$ cat src/rtl/cu_pkg.sv
// Shared definitions for the ALU control sequencer: opcodes, FSM states,
// instruction field positions and opcode classification helpers.
package cu_pkg;

  localparam logic [5:0] OP_NOP = 6'b000000;
  localparam logic [5:0] OP_ADD = 6'b010000;
  localparam logic [5:0] OP_SUB = 6'b010001;
  localparam logic [5:0] OP_EQ  = 6'b100000;
  localparam logic [5:0] OP_NE  = 6'b100001;
  localparam logic [5:0] OP_LE  = 6'b100010;
  localparam logic [5:0] OP_GT  = 6'b100011;
  localparam logic [5:0] OP_SHL = 6'b110000;
  localparam logic [5:0] OP_SHR = 6'b110001;
  localparam logic [5:0] OP_SRA = 6'b110010;

  localparam int OP_LSB      = 26;
  localparam int RD_LSB      = 23;
  localparam int RS1_LSB     = 20;
  localparam int RS2_LSB     = 17;
  localparam int USE_IMM_BIT = 16;
  localparam int IMM_LSB     = 0;
  localparam int IMM_W       = 16;
  localparam int REG_AW      = 3;

  typedef enum logic [1:0] {
    S_IDLE,
    S_DECODE,
    S_EXEC,
    S_WB
  } state_e;

  function automatic logic is_legal(input logic [5:0] op);
    case (op)
      OP_ADD, OP_SUB, OP_EQ, OP_NE, OP_LE, OP_GT,
      OP_SHL, OP_SHR, OP_SRA: return 1'b1;
      default:                return 1'b0;
    endcase
  endfunction

  // Only the arithmetic ops own the carry/borrow flag.
  function automatic logic writes_carry(input logic [5:0] op);
    return (op == OP_ADD) || (op == OP_SUB);
  endfunction

endpackage

$ cat src/rtl/cu_regfile.sv
// Register file with two combinational operand reads, a debug read and one
// synchronous write; entry 0 is hard-wired to zero.
module cu_regfile #(
  parameter int DATA_W = 32,
  parameter int NREG   = 8,
  parameter int AW     = 3
) (
  input  logic              clk,
  input  logic              rst,
  input  logic [AW-1:0]     ra1_i,
  input  logic [AW-1:0]     ra2_i,
  input  logic [AW-1:0]     dbg_addr_i,
  output logic [DATA_W-1:0] rd1_o,
  output logic [DATA_W-1:0] rd2_o,
  output logic [DATA_W-1:0] dbg_data_o,
  input  logic              we_i,
  input  logic [AW-1:0]     wa_i,
  input  logic [DATA_W-1:0] wd_i
);

  logic [DATA_W-1:0] mem_q [NREG];

  always_ff @(posedge clk or posedge rst) begin
    if (rst) begin
      for (int i = 0; i < NREG; i++) mem_q[i] <= '0;
    end else if (we_i && (wa_i != '0)) begin
      mem_q[wa_i] <= wd_i;
    end
  end

  assign rd1_o      = (ra1_i == '0)      ? '0 : mem_q[ra1_i];
  assign rd2_o      = (ra2_i == '0)      ? '0 : mem_q[ra2_i];
  assign dbg_data_o = (dbg_addr_i == '0) ? '0 : mem_q[dbg_addr_i];

endmodule

$ cat src/rtl/cu_sequencer.sv
// Four-state control unit feeding a combinational ALU: accepts an instruction,
// reads operands, drives the ALU for one cycle, then writes back result and flags.
module cu_sequencer
  import cu_pkg::*;
#(
  parameter int DATA_W = 32,
  parameter int OP_W   = 6,
  parameter int NREG   = 8
) (
  input  logic              clk,
  input  logic              rst,
  input  logic              instr_valid,
  output logic              instr_ready,
  input  logic [31:0]       instr,
  output logic [DATA_W-1:0] alu_a,
  output logic [DATA_W-1:0] alu_b,
  output logic [OP_W-1:0]   alu_op,
  input  logic [DATA_W-1:0] alu_res,
  input  logic              alu_carry,
  input  logic              alu_z,
  input  logic              alu_n,
  output logic              flag_c,
  output logic              flag_z,
  output logic              flag_n,
  output logic              done,
  output logic              illegal,
  input  logic [2:0]        dbg_addr,
  output logic [DATA_W-1:0] dbg_data
);

  state_e              state_q;
  logic [31:0]         instr_q;
  logic [DATA_W-1:0]   alu_a_q, alu_b_q, res_q;
  logic [OP_W-1:0]     alu_op_q;
  logic                c_q, z_q, n_q, ill_q;
  logic                flag_c_q, flag_z_q, flag_n_q;
  logic                ready_q, done_q, illegal_q;

  logic [5:0]          op;
  logic [REG_AW-1:0]   rd, rs1, rs2;
  logic                use_imm;
  logic [DATA_W-1:0]   imm_ext, rs1_data, rs2_data;
  logic                rf_we;

  assign op      = instr_q[OP_LSB +: 6];
  assign rd      = instr_q[RD_LSB +: REG_AW];
  assign rs1     = instr_q[RS1_LSB +: REG_AW];
  assign rs2     = instr_q[RS2_LSB +: REG_AW];
  assign use_imm = instr_q[USE_IMM_BIT];
  assign imm_ext = {{(DATA_W-IMM_W){1'b0}}, instr_q[IMM_LSB +: IMM_W]};
  assign rf_we   = (state_q == S_WB) && !ill_q;

  cu_regfile #(
    .DATA_W(DATA_W),
    .NREG  (NREG),
    .AW    (REG_AW)
  ) u_regfile (
    .clk       (clk),
    .rst       (rst),
    .ra1_i     (rs1),
    .ra2_i     (rs2),
    .dbg_addr_i(dbg_addr),
    .rd1_o     (rs1_data),
    .rd2_o     (rs2_data),
    .dbg_data_o(dbg_data),
    .we_i      (rf_we),
    .wa_i      (rd),
    .wd_i      (res_q)
  );

  always_ff @(posedge clk or posedge rst) begin
    if (rst) begin
      state_q   <= S_IDLE;
      instr_q   <= '0;
      alu_a_q   <= '0;
      alu_b_q   <= '0;
      alu_op_q  <= '0;
      res_q     <= '0;
      c_q       <= 1'b0;
      z_q       <= 1'b0;
      n_q       <= 1'b0;
      ill_q     <= 1'b0;
      flag_c_q  <= 1'b0;
      flag_z_q  <= 1'b0;
      flag_n_q  <= 1'b0;
      ready_q   <= 1'b1;
      done_q    <= 1'b0;
      illegal_q <= 1'b0;
    end else begin
      done_q    <= 1'b0;
      illegal_q <= 1'b0;
      case (state_q)
        S_IDLE: begin
          if (instr_valid && ready_q) begin
            instr_q <= instr;
            ready_q <= 1'b0;
            state_q <= S_DECODE;
          end
        end
        S_DECODE: begin
          alu_a_q <= rs1_data;
          alu_b_q <= use_imm ? imm_ext : rs2_data;
          if (is_legal(op)) begin
            alu_op_q <= OP_W'(op);
            ill_q    <= 1'b0;
            state_q  <= S_EXEC;
          end else begin
            // Illegal ops skip the ALU and retire straight from WB.
            ill_q     <= 1'b1;
            done_q    <= 1'b1;
            illegal_q <= 1'b1;
            state_q   <= S_WB;
          end
        end
        S_EXEC: begin
          res_q    <= alu_res;
          c_q      <= alu_carry;
          z_q      <= alu_z;
          n_q      <= alu_n;
          alu_op_q <= OP_W'(OP_NOP);
          done_q   <= 1'b1;
          state_q  <= S_WB;
        end
        S_WB: begin
          if (!ill_q) begin
            flag_z_q <= z_q;
            flag_n_q <= n_q;
            if (writes_carry(op)) flag_c_q <= c_q;
          end
          ready_q <= 1'b1;
          state_q <= S_IDLE;
        end
        default: begin
          ready_q <= 1'b1;
          state_q <= S_IDLE;
        end
      endcase
    end
  end

  assign instr_ready = ready_q;
  assign alu_a       = alu_a_q;
  assign alu_b       = alu_b_q;
  assign alu_op      = alu_op_q;
  assign flag_c      = flag_c_q;
  assign flag_z      = flag_z_q;
  assign flag_n      = flag_n_q;
  assign done        = done_q;
  assign illegal     = illegal_q;

endmodule

$ cat config.mk
export PLATFORM = ihp-sg13g2
export DESIGN_NAME = cu_sequencer
export DESIGN_NICKNAME = d
export VERILOG_FILES = /design/src/rtl/cu_pkg.sv /design/src/rtl/cu_regfile.sv /design/src/rtl/cu_sequencer.sv
export SDC_FILE = /design/constraint.sdc
export NUM_CORES = 1
export LEC_CHECK = 0
export BUFFER_PORTS_ARGS = -buffer_cell sg13g2_buf_2
export CORE_MARGIN = 30
export CORE_UTILIZATION = 54
export CTS_BUF_LIST = sg13g2_buf_4
export CTS_CLUSTER_SIZE = 7
export DETAILED_ROUTE_END_ITERATION = 8
export PLACE_DENSITY = 0.76
export SLEW_MARGIN = 20
export SYNTH_ARGS = -nofsm -noshare
export SYNTH_HDL_FRONTEND = slang
export SYNTH_SLANG_ARGS = --single-unit
$ cat constraint.sdc
create_clock -name clk -period 10.3 [get_ports clk]
set_input_delay 2.06 -clock clk [delete_from_list [all_inputs] [get_ports clk]]
set_output_delay 2.06 -clock clk [all_outputs]
set_load 0.01 [all_outputs]
==> results of run 1 <==
[synth_stat cells]
cell,count
mux2_1,452
dfrbpq_1,370
a221oi_1,98
buf_1,69
mux4_1,65
nor2_1,65
a21o_1,48
buf_2,48
inv_1,45
nand3_1,36
a21oi_1,34
nor4_1,32
buf_4,31
nand2_1,27
nor3_1,24
nor2b_1,23
nand2b_1,20
buf_8,17
buf_16,15
nand3b_1,15
o21ai_1,7
nand4_1,5
nor3_2,3
a22oi_1,2
nand2_2,1
nand2b_2,1
nor2b_2,1
nor4_2,1
or2_1,1
or3_1,1
[state kept, by name, indices dropped and copies added (netlist names)]
name             count
ill_q                1
alu_a               32
illegal              1
flag_n               1
u_regfile.mem_q    224
instr_ready          1
z_q                  1
c_q                  1
done                 1
flag_c               1
alu_b               32
state_q              2
alu_op               6
res_q               32
instr_q             32
flag_z               1
n_q                  1
[final cells by class]
| class | instances | area [um^2] | share of cell area |
|---|---|---|---|
| multi-input cells | 962 | 15400 | 0.399 |
| clock buffers | 97 | 1410 | 0.0364 |
| clock inverters | 32 | 207 | 0.00535 |
| repair buffers | 402 | 3240 | 0.0839 |
| flip-flops and latches | 370 | 18100 | 0.469 |
| inverters | 45 | 245 | 0.00634 |
[cells by family after synthesis]
group,synth area share
DFF,0.500
buffers and inverters,0.0748
muxes,0.294
AOI/OAI and AO/OA,0.0669
and+or+nand+nor,0.0641
[placed cells by master, fill, tap and decap left out, types with 3 or more instances in the layout]
master / count
nand3b_1: 15
buf_2: 180
buf_1: 222
inv_4: 3
nand2b_1: 20
a21o_1: 48
mux2_1: 452
buf_4: 97
nor3_1: 24
nand3_1: 36
nor2_1: 65
nand4_1: 5
a21oi_1: 34
a221oi_1: 98
mux4_1: 65
inv_1: 65
nand2_1: 27
dfrbpq_1: 370
nor2b_1: 23
o21ai_1: 7
nor3_2: 3
inv_2: 9
nor4_1: 32
[power by group]
group	internal, mW	total (mW)	switching [mW]
combinational	0.941	1.71	0.770
clock	0.357	0.730	0.371
sequential	2.72	3.11	0.395
total	4.02	5.56	1.54
[per-layer routing]
metal,routed length (um),track usage
Metal2,41100,0.249
Metal5,108,0
Metal4,3150,0.00232
Metal3,37000,0.165
[worst min-delay path, cell delays in order (launching register included)]
cell      delay [ps]
dfrbpq_1         180
inv_1             30
nor3_1            30
[path summary, 6_finish.rpt]
path / start / end / slack [ps] / depth (start not counted)
hold reg to reg: alu_op[2] / alu_op[2] / 280 / 2
setup / recovery: dbg_addr[0] / dbg_data[19] / 4170 / 10
setup reg to reg: state_q[1] / u_regfile.mem_q[205] / 7670 / 7
max in group asynchronous: rst / z_q / 6610 / 9
hold / removal: alu_op[2] / alu_op[2] / 280 / 2
min in group asynchronous: rst / instr_q[15] / 1910 / 2
[stage by stage]
stage          hold WS [ps]  area [um^2]
4_1_cts                 281        38700
5_1_grt                 302        38700
3_3_place_gp            267        37000
2_1_floorplan           276        36300
3_5_place_dp            269        37000
6_report                276        38700
==> run_results.csv, run 1 <==
group,metric,value,unit
outcome,status,"finished, violations left",
logic_synthesis,yosysTopAreaCell,"dfrbpq_1",
detailed_routing,drt-vias-per-instance,7.54,
final_layout,final_cell_count_no_fill,1908,
sta,slew_viol_final,0,
detailed_routing,dr.pass1.iters,5,
sta,rsz0062_at_grt,"no",
global_routing,antenna_found_initial,0,
detailed_routing,vias,14400,
clock_network,clk_latency,470,ps
power_and_ir_drop,peakVddDrop,2.01,mV
sta,fmax,163,MHz
final_layout,nNetsFinal,1936,
floorplanning,core-area,0.0665,mm^2
final_layout,final_core_util,0.581,
floorplanning,rows,68,
final_layout,diodes,0,
clock_network,htreeDepth,4,
clock_network,clock_sinks,370,
detailed_routing,drcViolationCount,0,
clock_network,cts_setup_buffers,0,
logic_synthesis,netlist_area,0.0363,mm^2
worst_setup_path,worstSetupPathType,"input port to output port",
logic_synthesis,syn_nets,1630,
floorplanning,initial_core_util,0.545,
sta,finalCritPeriodShare,0.595,
clock_network,clk_pin_slew,40,ps
global_routing,grt_max_degree,17,
hold_path,hold_class,"register to register",
detailed_routing,wire_per_inst,42.7,um
detailed_routing,antenna_left,0,
global_routing,grt_first_pass_wirelength,121000,um
clock_network,cts_buffer_depth,3,
sta,finalHoldViolations,0,
placed_design,gp_congestion,0.521,
power_and_ir_drop,p_per_area,144,mW/mm^2
worst_setup_path,worstPathCellList,"buf_2, buf_1, buf_1, buf_1, buf_1, buf_1, mux4_1, inv_1, a21oi_1, buf_2",
sta,drv_fanout,1,
sta,finalCriticalPeriod,6130,ps
logic_synthesis,synth_seq_cells,370,
placed_design,place_inst,1779,
sta,clock_skew,29.8,ps
worst_setup_path,max_stage_delay,340,ps
sta,finalSetupViolCount,0,
clock_network,root_buffer,"buf_4",
placed_design,dp_slack,4170,ps
worst_setup_path,arrival,4070,ps
final_layout,fillCellCount,3302,
worst_setup_path,cp.buffers_inverters,8,
sta,worst_slew_pin_slew,1160,ps
global_routing,grt_usage,0.102,
placed_design,dp_hpwl,61100,um
detailed_routing,drt_iter0_drc,1061,
clock_network,cts_tree,"done",
power_and_ir_drop,leakage,1970,nW
floorplanning,die_h,319,um
clock_network,ctsResizeCount,0,
global_routing,overflow,0,
final_layout,drive_gt1_frac,0.155,
worst_setup_path,crit_fanout,8,
power_and_ir_drop,power,5.56,mW
worst_setup_path,cp-start-kind,"input port",
logic_synthesis,synth_seq_area_share,0.500,
floorplanning,die_area,0.102,mm^2
global_routing,grt_pass1_vias,14800,
clock_network,hold_buffers,0,
logic_synthesis,synth_top_area_frac,0.500,
floorplanning,num_io_pins,181,
final_layout,area_growth_syn_to_layout,6.59,%
worst_setup_path,cpMostUsedCell,"buf_1",
worst_setup_path,crit_family,"buffers and inverters",
placed_design,port-buffer-count,180,
worst_setup_path,endpoint_kind,"output port",
clock_network,numCtsBuffers,82,
floorplanning,die_w,319,um
job,cap_viol_max_count,0,
outcome,violations,"max-fanout violations",
logic_synthesis,syn_avg_cell_area,23.3,um^2
sta,tns,0,ps
logic_synthesis,synth_cell_types,30,
sta,setup_ws,4170,ps
sta,slew_headroom,0.537,
logic_synthesis,postSynthCellCount,1557,
logic_synthesis,synth_warnings,1,
detailed_routing,drt-total-wl,81400,um
worst_setup_path,crit_required,8240,ps
floorplanning,taps,0,
worst_setup_path,slowest_stage,"buf_1",
logic_synthesis,ys_top_cells_by_area,"dfrbpq_1 (50%), mux2_1 (23%), mux4_1 (6.8%)",
Note: power is estimated with default switching activity, not from simulation.
==> inputs of run 2 (changes only) <==
- PLACE_DENSITY: 0.76 -> 0.79
- clock period: 10.3 -> 5.37 ns (I/O delays scaled with it)
==> run 2 against run 1 <==
Against the previous run: largest cell class unchanged; clock skew is 2.4 ps lower; combinational power is 91% higher; worst hold slack worse by 0.78 ps; the flow still finishes with violations (max-fanout violations); clock power is 74% higher; register-to-register slack worse by 4800 ps; critical path type unchanged; critical endpoint is now dbg_data[15].
==> run_results.csv, run 2 (synthesis gave the netlist of run 1 again) <==
group,metric,value,unit
worst_setup_path,cp-start-kind,"input port",
hold_path,hold_class,"register to register",
detailed_routing,drcViolationCount,0,
detailed_routing,drt-total-wl,81000,um
clock_network,hold_buffers,0,
final_layout,layout_commonest_cell,"mux2_1",
clock_network,cts_setup_buffers,0,
detailed_routing,wire_per_inst,42.6,um
final_layout,fillCellCount,3267,
floorplanning,initial_core_util,0.545,
final_layout,layout_common_cells,"mux2_1 (452), dfrbpq_1 (370), buf_1 (227)",
clock_network,clk_latency,460,ps
sta,drv_fanout,1,
sta,finalCriticalPeriod,3940,ps
clock_network,cts_buffer_depth,3,
global_routing,overflow,0,
worst_setup_path,worstSetupPathType,"input port to output port",
sta,worst_slew_pin_slew,1160,ps
worst_setup_path,crit_fanout,8,
power_and_ir_drop,leakage,1990,nW
global_routing,grt_pass1_vias,14700,
sta,clock_skew,27.4,ps
final_layout,regMostFlops,"u_regfile.mem_q",
clock_network,root_buffer,"buf_4",
sta,slew_headroom,0.538,
detailed_routing,antenna_left,0,
power_and_ir_drop,peakVddDrop,6.31,mV
placed_design,gp_congestion,0.521,
detailed_routing,drt-vias-per-instance,7.59,
floorplanning,die_w,319,um
final_layout,seqCellArea,0.0181,mm^2
floorplanning,taps,0,
global_routing,grt_first_pass_wirelength,119000,um
final_layout,largest_reg_flops,224,
final_layout,multiInputGateArea,0.0154,mm^2
clock_network,clock_sinks,370,
placed_design,dp_slack,1460,ps
power_and_ir_drop,power,10.5,mW
floorplanning,num_io_pins,181,
global_routing,antenna_found_initial,0,
sta,fmax,253,MHz
final_layout,drive_gt1_frac,0.148,
final_layout,diodes,0,
floorplanning,die_area,0.102,mm^2
clock_network,numCtsBuffers,81,
power_and_ir_drop,p_per_area,273,mW/mm^2
clock_network,cts_tree,"done",
placed_design,dpl-instance-area,0.0371,mm^2
sta,tns,0,ps
placed_design,dp_hpwl,60900,um
floorplanning,core-area,0.0665,mm^2
final_layout,area_growth_syn_to_layout,6.09,%
sta,slew_viol_final,0,
final_layout,final_core_util,0.579,
clock_network,htreeDepth,4,
detailed_routing,drt_iter0_drc,1175,
detailed_routing,vias,14400,
final_layout,final_area,0.0385,mm^2
sta,setup_ws,1430,ps
clock_network,ctsResizeCount,0,
floorplanning,rows,68,
clock_network,clk_pin_slew,40,ps
sta,finalSetupViolCount,0,
sta,finalHoldViolations,0,
sta,finalCritPeriodShare,0.735,
global_routing,grt_max_degree,17,
worst_setup_path,endpoint_kind,"output port",
worst_setup_path,reg2reg_slack,2890,ps
worst_setup_path,arrival,2870,ps
job,cap_viol_max_count,0,
sta,rsz0062_at_grt,"no",
worst_setup_path,crit_required,4300,ps
global_routing,grt_usage,0.101,
outcome,status,"finished, violations left",
detailed_routing,dr.pass1.iters,5,
floorplanning,die_h,319,um
placed_design,port-buffer-count,180,
final_layout,nNetsFinal,1940,
outcome,violations,"max-fanout violations",
==> run 2: power by group <==
group / internal (mW) / switching, mW
Combinational: 1.81 / 1.47
Clock: 0.581 / 0.684
Sequential: 5.22 / 0.753
Total: 7.61 / 2.90
==> run 2: worst max-delay path, stage by stage <==
cell      delay [ps]
buf_2             60
buf_1            200
buf_1            260
buf_1            240
buf_1            270
buf_1            210
mux2_1           200
a221oi_1         150
a21oi_1           80
buf_2            110
==> run 2: per-stage QoR <==
stage               hold slack (ps)  instances
floorplan                       276       1557
global placement                265       1784
detailed placement              265       1784
CTS                             279       1899
global route                    291       1899
finish                          275       1899
==> run 2: layer usage <==
| metal | vias to the layer above | global-route usage | wire (um) |
|---|---|---|---|
| Metal1 | 6786 | - | - |
| Metal2 | 7011 | 0.248 | 40400 |
| Metal3 | 597 | 0.165 | 37000 |
| Metal4 | 10 | 0.00137 | 3460 |
| Metal5 | - | 0.0000668 | 66 |
==> run 2: area by class of cell <==
class | count | area share
multi-input cells | 962 | 0.401
clock buffers | 81 | 0.0306
repair buffers | 407 | 0.0853
inverters | 45 | 0.00641
clock inverters | 34 | 0.00571
flip-flops and latches | 370 | 0.471
==> run 2: path summary, 6_finish.rpt <==
path / from / end / cells after the start
max: dbg_addr[2] / dbg_data[15] / 10
min: alu_op[3] / alu_op[3] / 2
max reg2reg: instr_q[17] / alu_b[15] / 9
min reg2reg: alu_op[3] / alu_op[3] / 2
max in group asynchronous: rst / res_q[25] / 7
min in group asynchronous: rst / instr_q[21] / 3
==> inputs of run 3 (changes only) <==
- ABC_AREA: default -> 1
- PLACE_DENSITY: 0.79 -> 0.78
- clock period: 5.37 -> 3.6 ns (I/O delays scaled with it)
==> run 3 against run 2 <==
Against the previous run: the flow still finishes with violations (max-fanout violations); worst hold slack better by 4.7 ps; largest cell class unchanged; critical path type unchanged; first-iteration DRC count up 35%; critical path depth unchanged; synthesized area up 2.6%.
==> run_results.csv, run 3 <==
group,metric,value,unit
sta,slew_headroom,0.848,
sta,rsz0062_at_grt,"no",
worst_setup_path,cp.buffers_inverters,5,
sta,finalSetupViolCount,0,
floorplanning,num_io_pins,181,
clock_network,clk_latency,460,ps
clock_network,ctsResizeCount,0,
detailed_routing,dr.pass1.iters,5,
sta,slew_viol_final,0,
power_and_ir_drop,internal_power,10.8,mW
power_and_ir_drop,p_sw,5.64,mW
final_layout,fillCellCount,3722,
power_and_ir_drop,p_seq_frac,0.546,
worst_setup_path,crit_family,"buffers and inverters",
logic_synthesis,synth_comb_area_leader,"simple AND/OR/NAND/NOR gates",
sta,finalCriticalPeriod,2950,ps
detailed_routing,antenna_left,0,
detailed_routing,metal4_wirelength,7490,um
clock_network,root_buffer,"buf_4",
worst_setup_path,worstPathCellList,"buf_2, buf_1, nor2_1, buf_1, buf_2, a22oi_1, nand2_1, nand2_1, o21ai_1, buf_2",
logic_synthesis,synth_commonest_cells,"nand2_1 (608), o21ai_1 (458), dfrbpq_1 (370)",
clock_network,clock_sinks,370,
global_routing,antenna_found_initial,0,
sta,tns,0,ps
detailed_routing,wire_per_inst,31.4,um
floorplanning,die_w,322,um
detailed_routing,drt-vias-per-instance,6.77,
clock_network,htreeDepth,4,
floorplanning,core-area,0.0684,mm^2
logic_synthesis,synth_warnings,1,
clock_network,cts_setup_buffers,0,
worst_setup_path,endpoint_kind,"output port",
detailed_routing,drt_iter0_drc,1587,
clock_network,hold_buffers,0,
placed_design,dp_slack,725,ps
detailed_routing,drcViolationCount,0,
sta,setup_ws,646,ps
clock_network,cts_buffer_depth,3,
placed_design,dp_hpwl,74000,um
outcome,violations,"max-fanout violations",
floorplanning,taps,0,
logic_synthesis,syn_nets,2659,
logic_synthesis,syn_avg_cell_area,14.4,um^2
clock_network,numCtsBuffers,80,
detailed_routing,metal3_length,45800,um
placed_design,gp_congestion,0.555,
logic_synthesis,yosysTopAreaCell,"dfrbpq_1",
clock_network,cts_tree,"done",
detailed_routing,vias,20300,
power_and_ir_drop,power,16.4,mW
logic_synthesis,synth_cell_types,25,
worst_setup_path,cp-start-kind,"input port",
worst_setup_path,slowest_stage,"nor2_1",
final_layout,area_growth_syn_to_layout,7.52,%
worst_setup_path,max_stage_delay,330,ps
clock_network,clk_pin_slew,40,ps
worst_setup_path,crit_fanout,8,
sta,finalCritPeriodShare,0.821,
final_layout,layout_commonest_cell,"nand2_1",
power_and_ir_drop,comb_power_share,0.340,
worst_setup_path,worstSetupPathType,"input port to output port",
job,cap_viol_max_count,0,
floorplanning,initial_core_util,0.544,
logic_synthesis,yosysMostFrequentCell,"nand2_1",
logic_synthesis,synth-simple-area-share,0.212,
power_and_ir_drop,clkPwrFrac,0.114,
detailed_routing,metal2_length,40400,um
global_routing,grt_first_pass_wirelength,141000,um
final_layout,seqCellArea,0.0181,mm^2
logic_synthesis,synth_seq_cells,370,
sta,clock_skew,29.0,ps
floorplanning,rows,69,
logic_synthesis,synth_seq_area_share,0.487,
final_layout,drive_gt1_frac,0.0965,
final_layout,diodes,0,
logic_synthesis,ys_top_cells_by_area,"dfrbpq_1 (49%), nand2_1 (12%), o21ai_1 (11%)",
sta,finalHoldViolations,0,
power_and_ir_drop,leakage,1960,nW
global_routing,overflow,0,
final_layout,regMostFlops,"u_regfile.mem_q",
final_layout,multiInputGateArea,0.0155,mm^2
power_and_ir_drop,switching_share,0.343,
logic_synthesis,synth_xor_xnor_area_share,0,
logic_synthesis,synth_top_area_frac,0.487,
outcome,status,"finished, violations left",
logic_synthesis,dominantRegCellSynth,"dfrbpq_1",
logic_synthesis,synth_mux_area_frac,0.0117,
power_and_ir_drop,peakVddDrop,13.2,mV
sta,fmax,338,MHz
worst_setup_path,crit_required,2880,ps
global_routing,grt_max_degree,17,
placed_design,port-buffer-count,180,
final_layout,nNetsFinal,3040,
power_and_ir_drop,p_per_area,411,mW/mm^2
floorplanning,die_area,0.104,mm^2
floorplanning,die_h,322,um
worst_setup_path,cpMostUsedCell,"buf_2",
logic_synthesis,postSynthCellCount,2586,
worst_setup_path,arrival,2230,ps
sta,drv_fanout,1,
detailed_routing,drt-total-wl,94000,um
global_routing,grt_usage,0.115,
logic_synthesis,netlist_area,0.0372,mm^2
global_routing,grt_pass1_vias,19300,
final_layout,largest_reg_flops,224,
logic_synthesis,synth_compound_area_frac,0.192,
hold_path,hold_class,"register to register",
sta,worst_slew_pin_slew,382,ps
final_layout,final_core_util,0.585,
final_layout,layout_common_cells,"nand2_1 (608), o21ai_1 (458), dfrbpq_1 (370)",
==> run 3: changes by cell type in the layout (fill, tap and decap cells not counted), moves of 39 or more <==
cell | previous run | this run
nand2_1 | 27 | 608
a21oi_1 | 34 | 279
inv_1 | 65 | 195
a21o_1 | 48 | 1
o21ai_1 | 7 | 458
a221oi_1 | 98 | 0
nand3_1 | 36 | 162
mux4_1 | 65 | 0
nor2_1 | 65 | 177
buf_1 | 227 | 322
a22oi_1 | 2 | 41
mux2_1 | 452 | 24
==> run 3: area by class of cell <==
type,instances,area share
clock inverter,30,0.00476
clock buffer,81,0.0294
sequential,370,0.453
inverter,185,0.0259
multi-input combinational,1826,0.387
timing repair buffer,504,0.0997
==> run 3: cells by family after synthesis <==
group,after synthesis
and+or+nand+nor,1023
AOI/OAI and AO/OA,779
buffers and inverters,390
DFF,370
muxes,24
==> run 3: path summary, 6_finish.rpt <==
path,cells after the start,start,endpoint,slack [ps]
worst max register to register,11,instr_q[17],alu_b[18],1490
worst min register to register,1,alu_op[3],alu_op[3],280
min in group asynchronous,2,rst,u_regfile.mem_q[162],530
worst max-delay path,10,dbg_addr[0],dbg_data[31],650
worst min-delay path,1,alu_op[3],alu_op[3],280
max in group asynchronous,6,rst,u_regfile.mem_q[11],2050
==> run 3: worst reg2reg max path: stages (launching register included) <==
cell	delay [ps]
dfrbpq_1	320
buf_1	240
buf_1	240
buf_1	260
buf_1	240
buf_1	210
o21ai_1	90
a21oi_1	90
nor2_1	60
nor2_1	60
nand2_1	120
nand2_1	60
==> run 3: through the flow <==
step	std cells	hold slack, ps	instance area, um^2
floorplan	2586	266	37200
global placement	2885	266	38600
detailed placement	2885	272	38600
CTS	2996	285	40000
global route	2996	302	40000
finish	2996	280	40000
==> run 3: metal layers <==
| layer | global-route usage | share of wire | up-vias |
|---|---|---|---|
| Metal3 | 0.201 | 0.49 | 1152 |
| Metal2 | 0.259 | 0.43 | 9447 |
| Metal5 | 0 | 0.0036 | - |
| Metal4 | 0.00557 | 0.080 | 54 |
| Metal1 | - | - | 9635 |
==> run 3: power by group through the flow <==
stage,combinational (mW),sequential (mW),clock [mW]
final,5.58,8.97,1.88
after detailed placement,5.45,9.01,0
after global placement,5.28,8.97,0
after floorplan,3.78,8.71,0
after global routing,6.20,9.10,2.02
after CTS,5.48,8.95,1.86
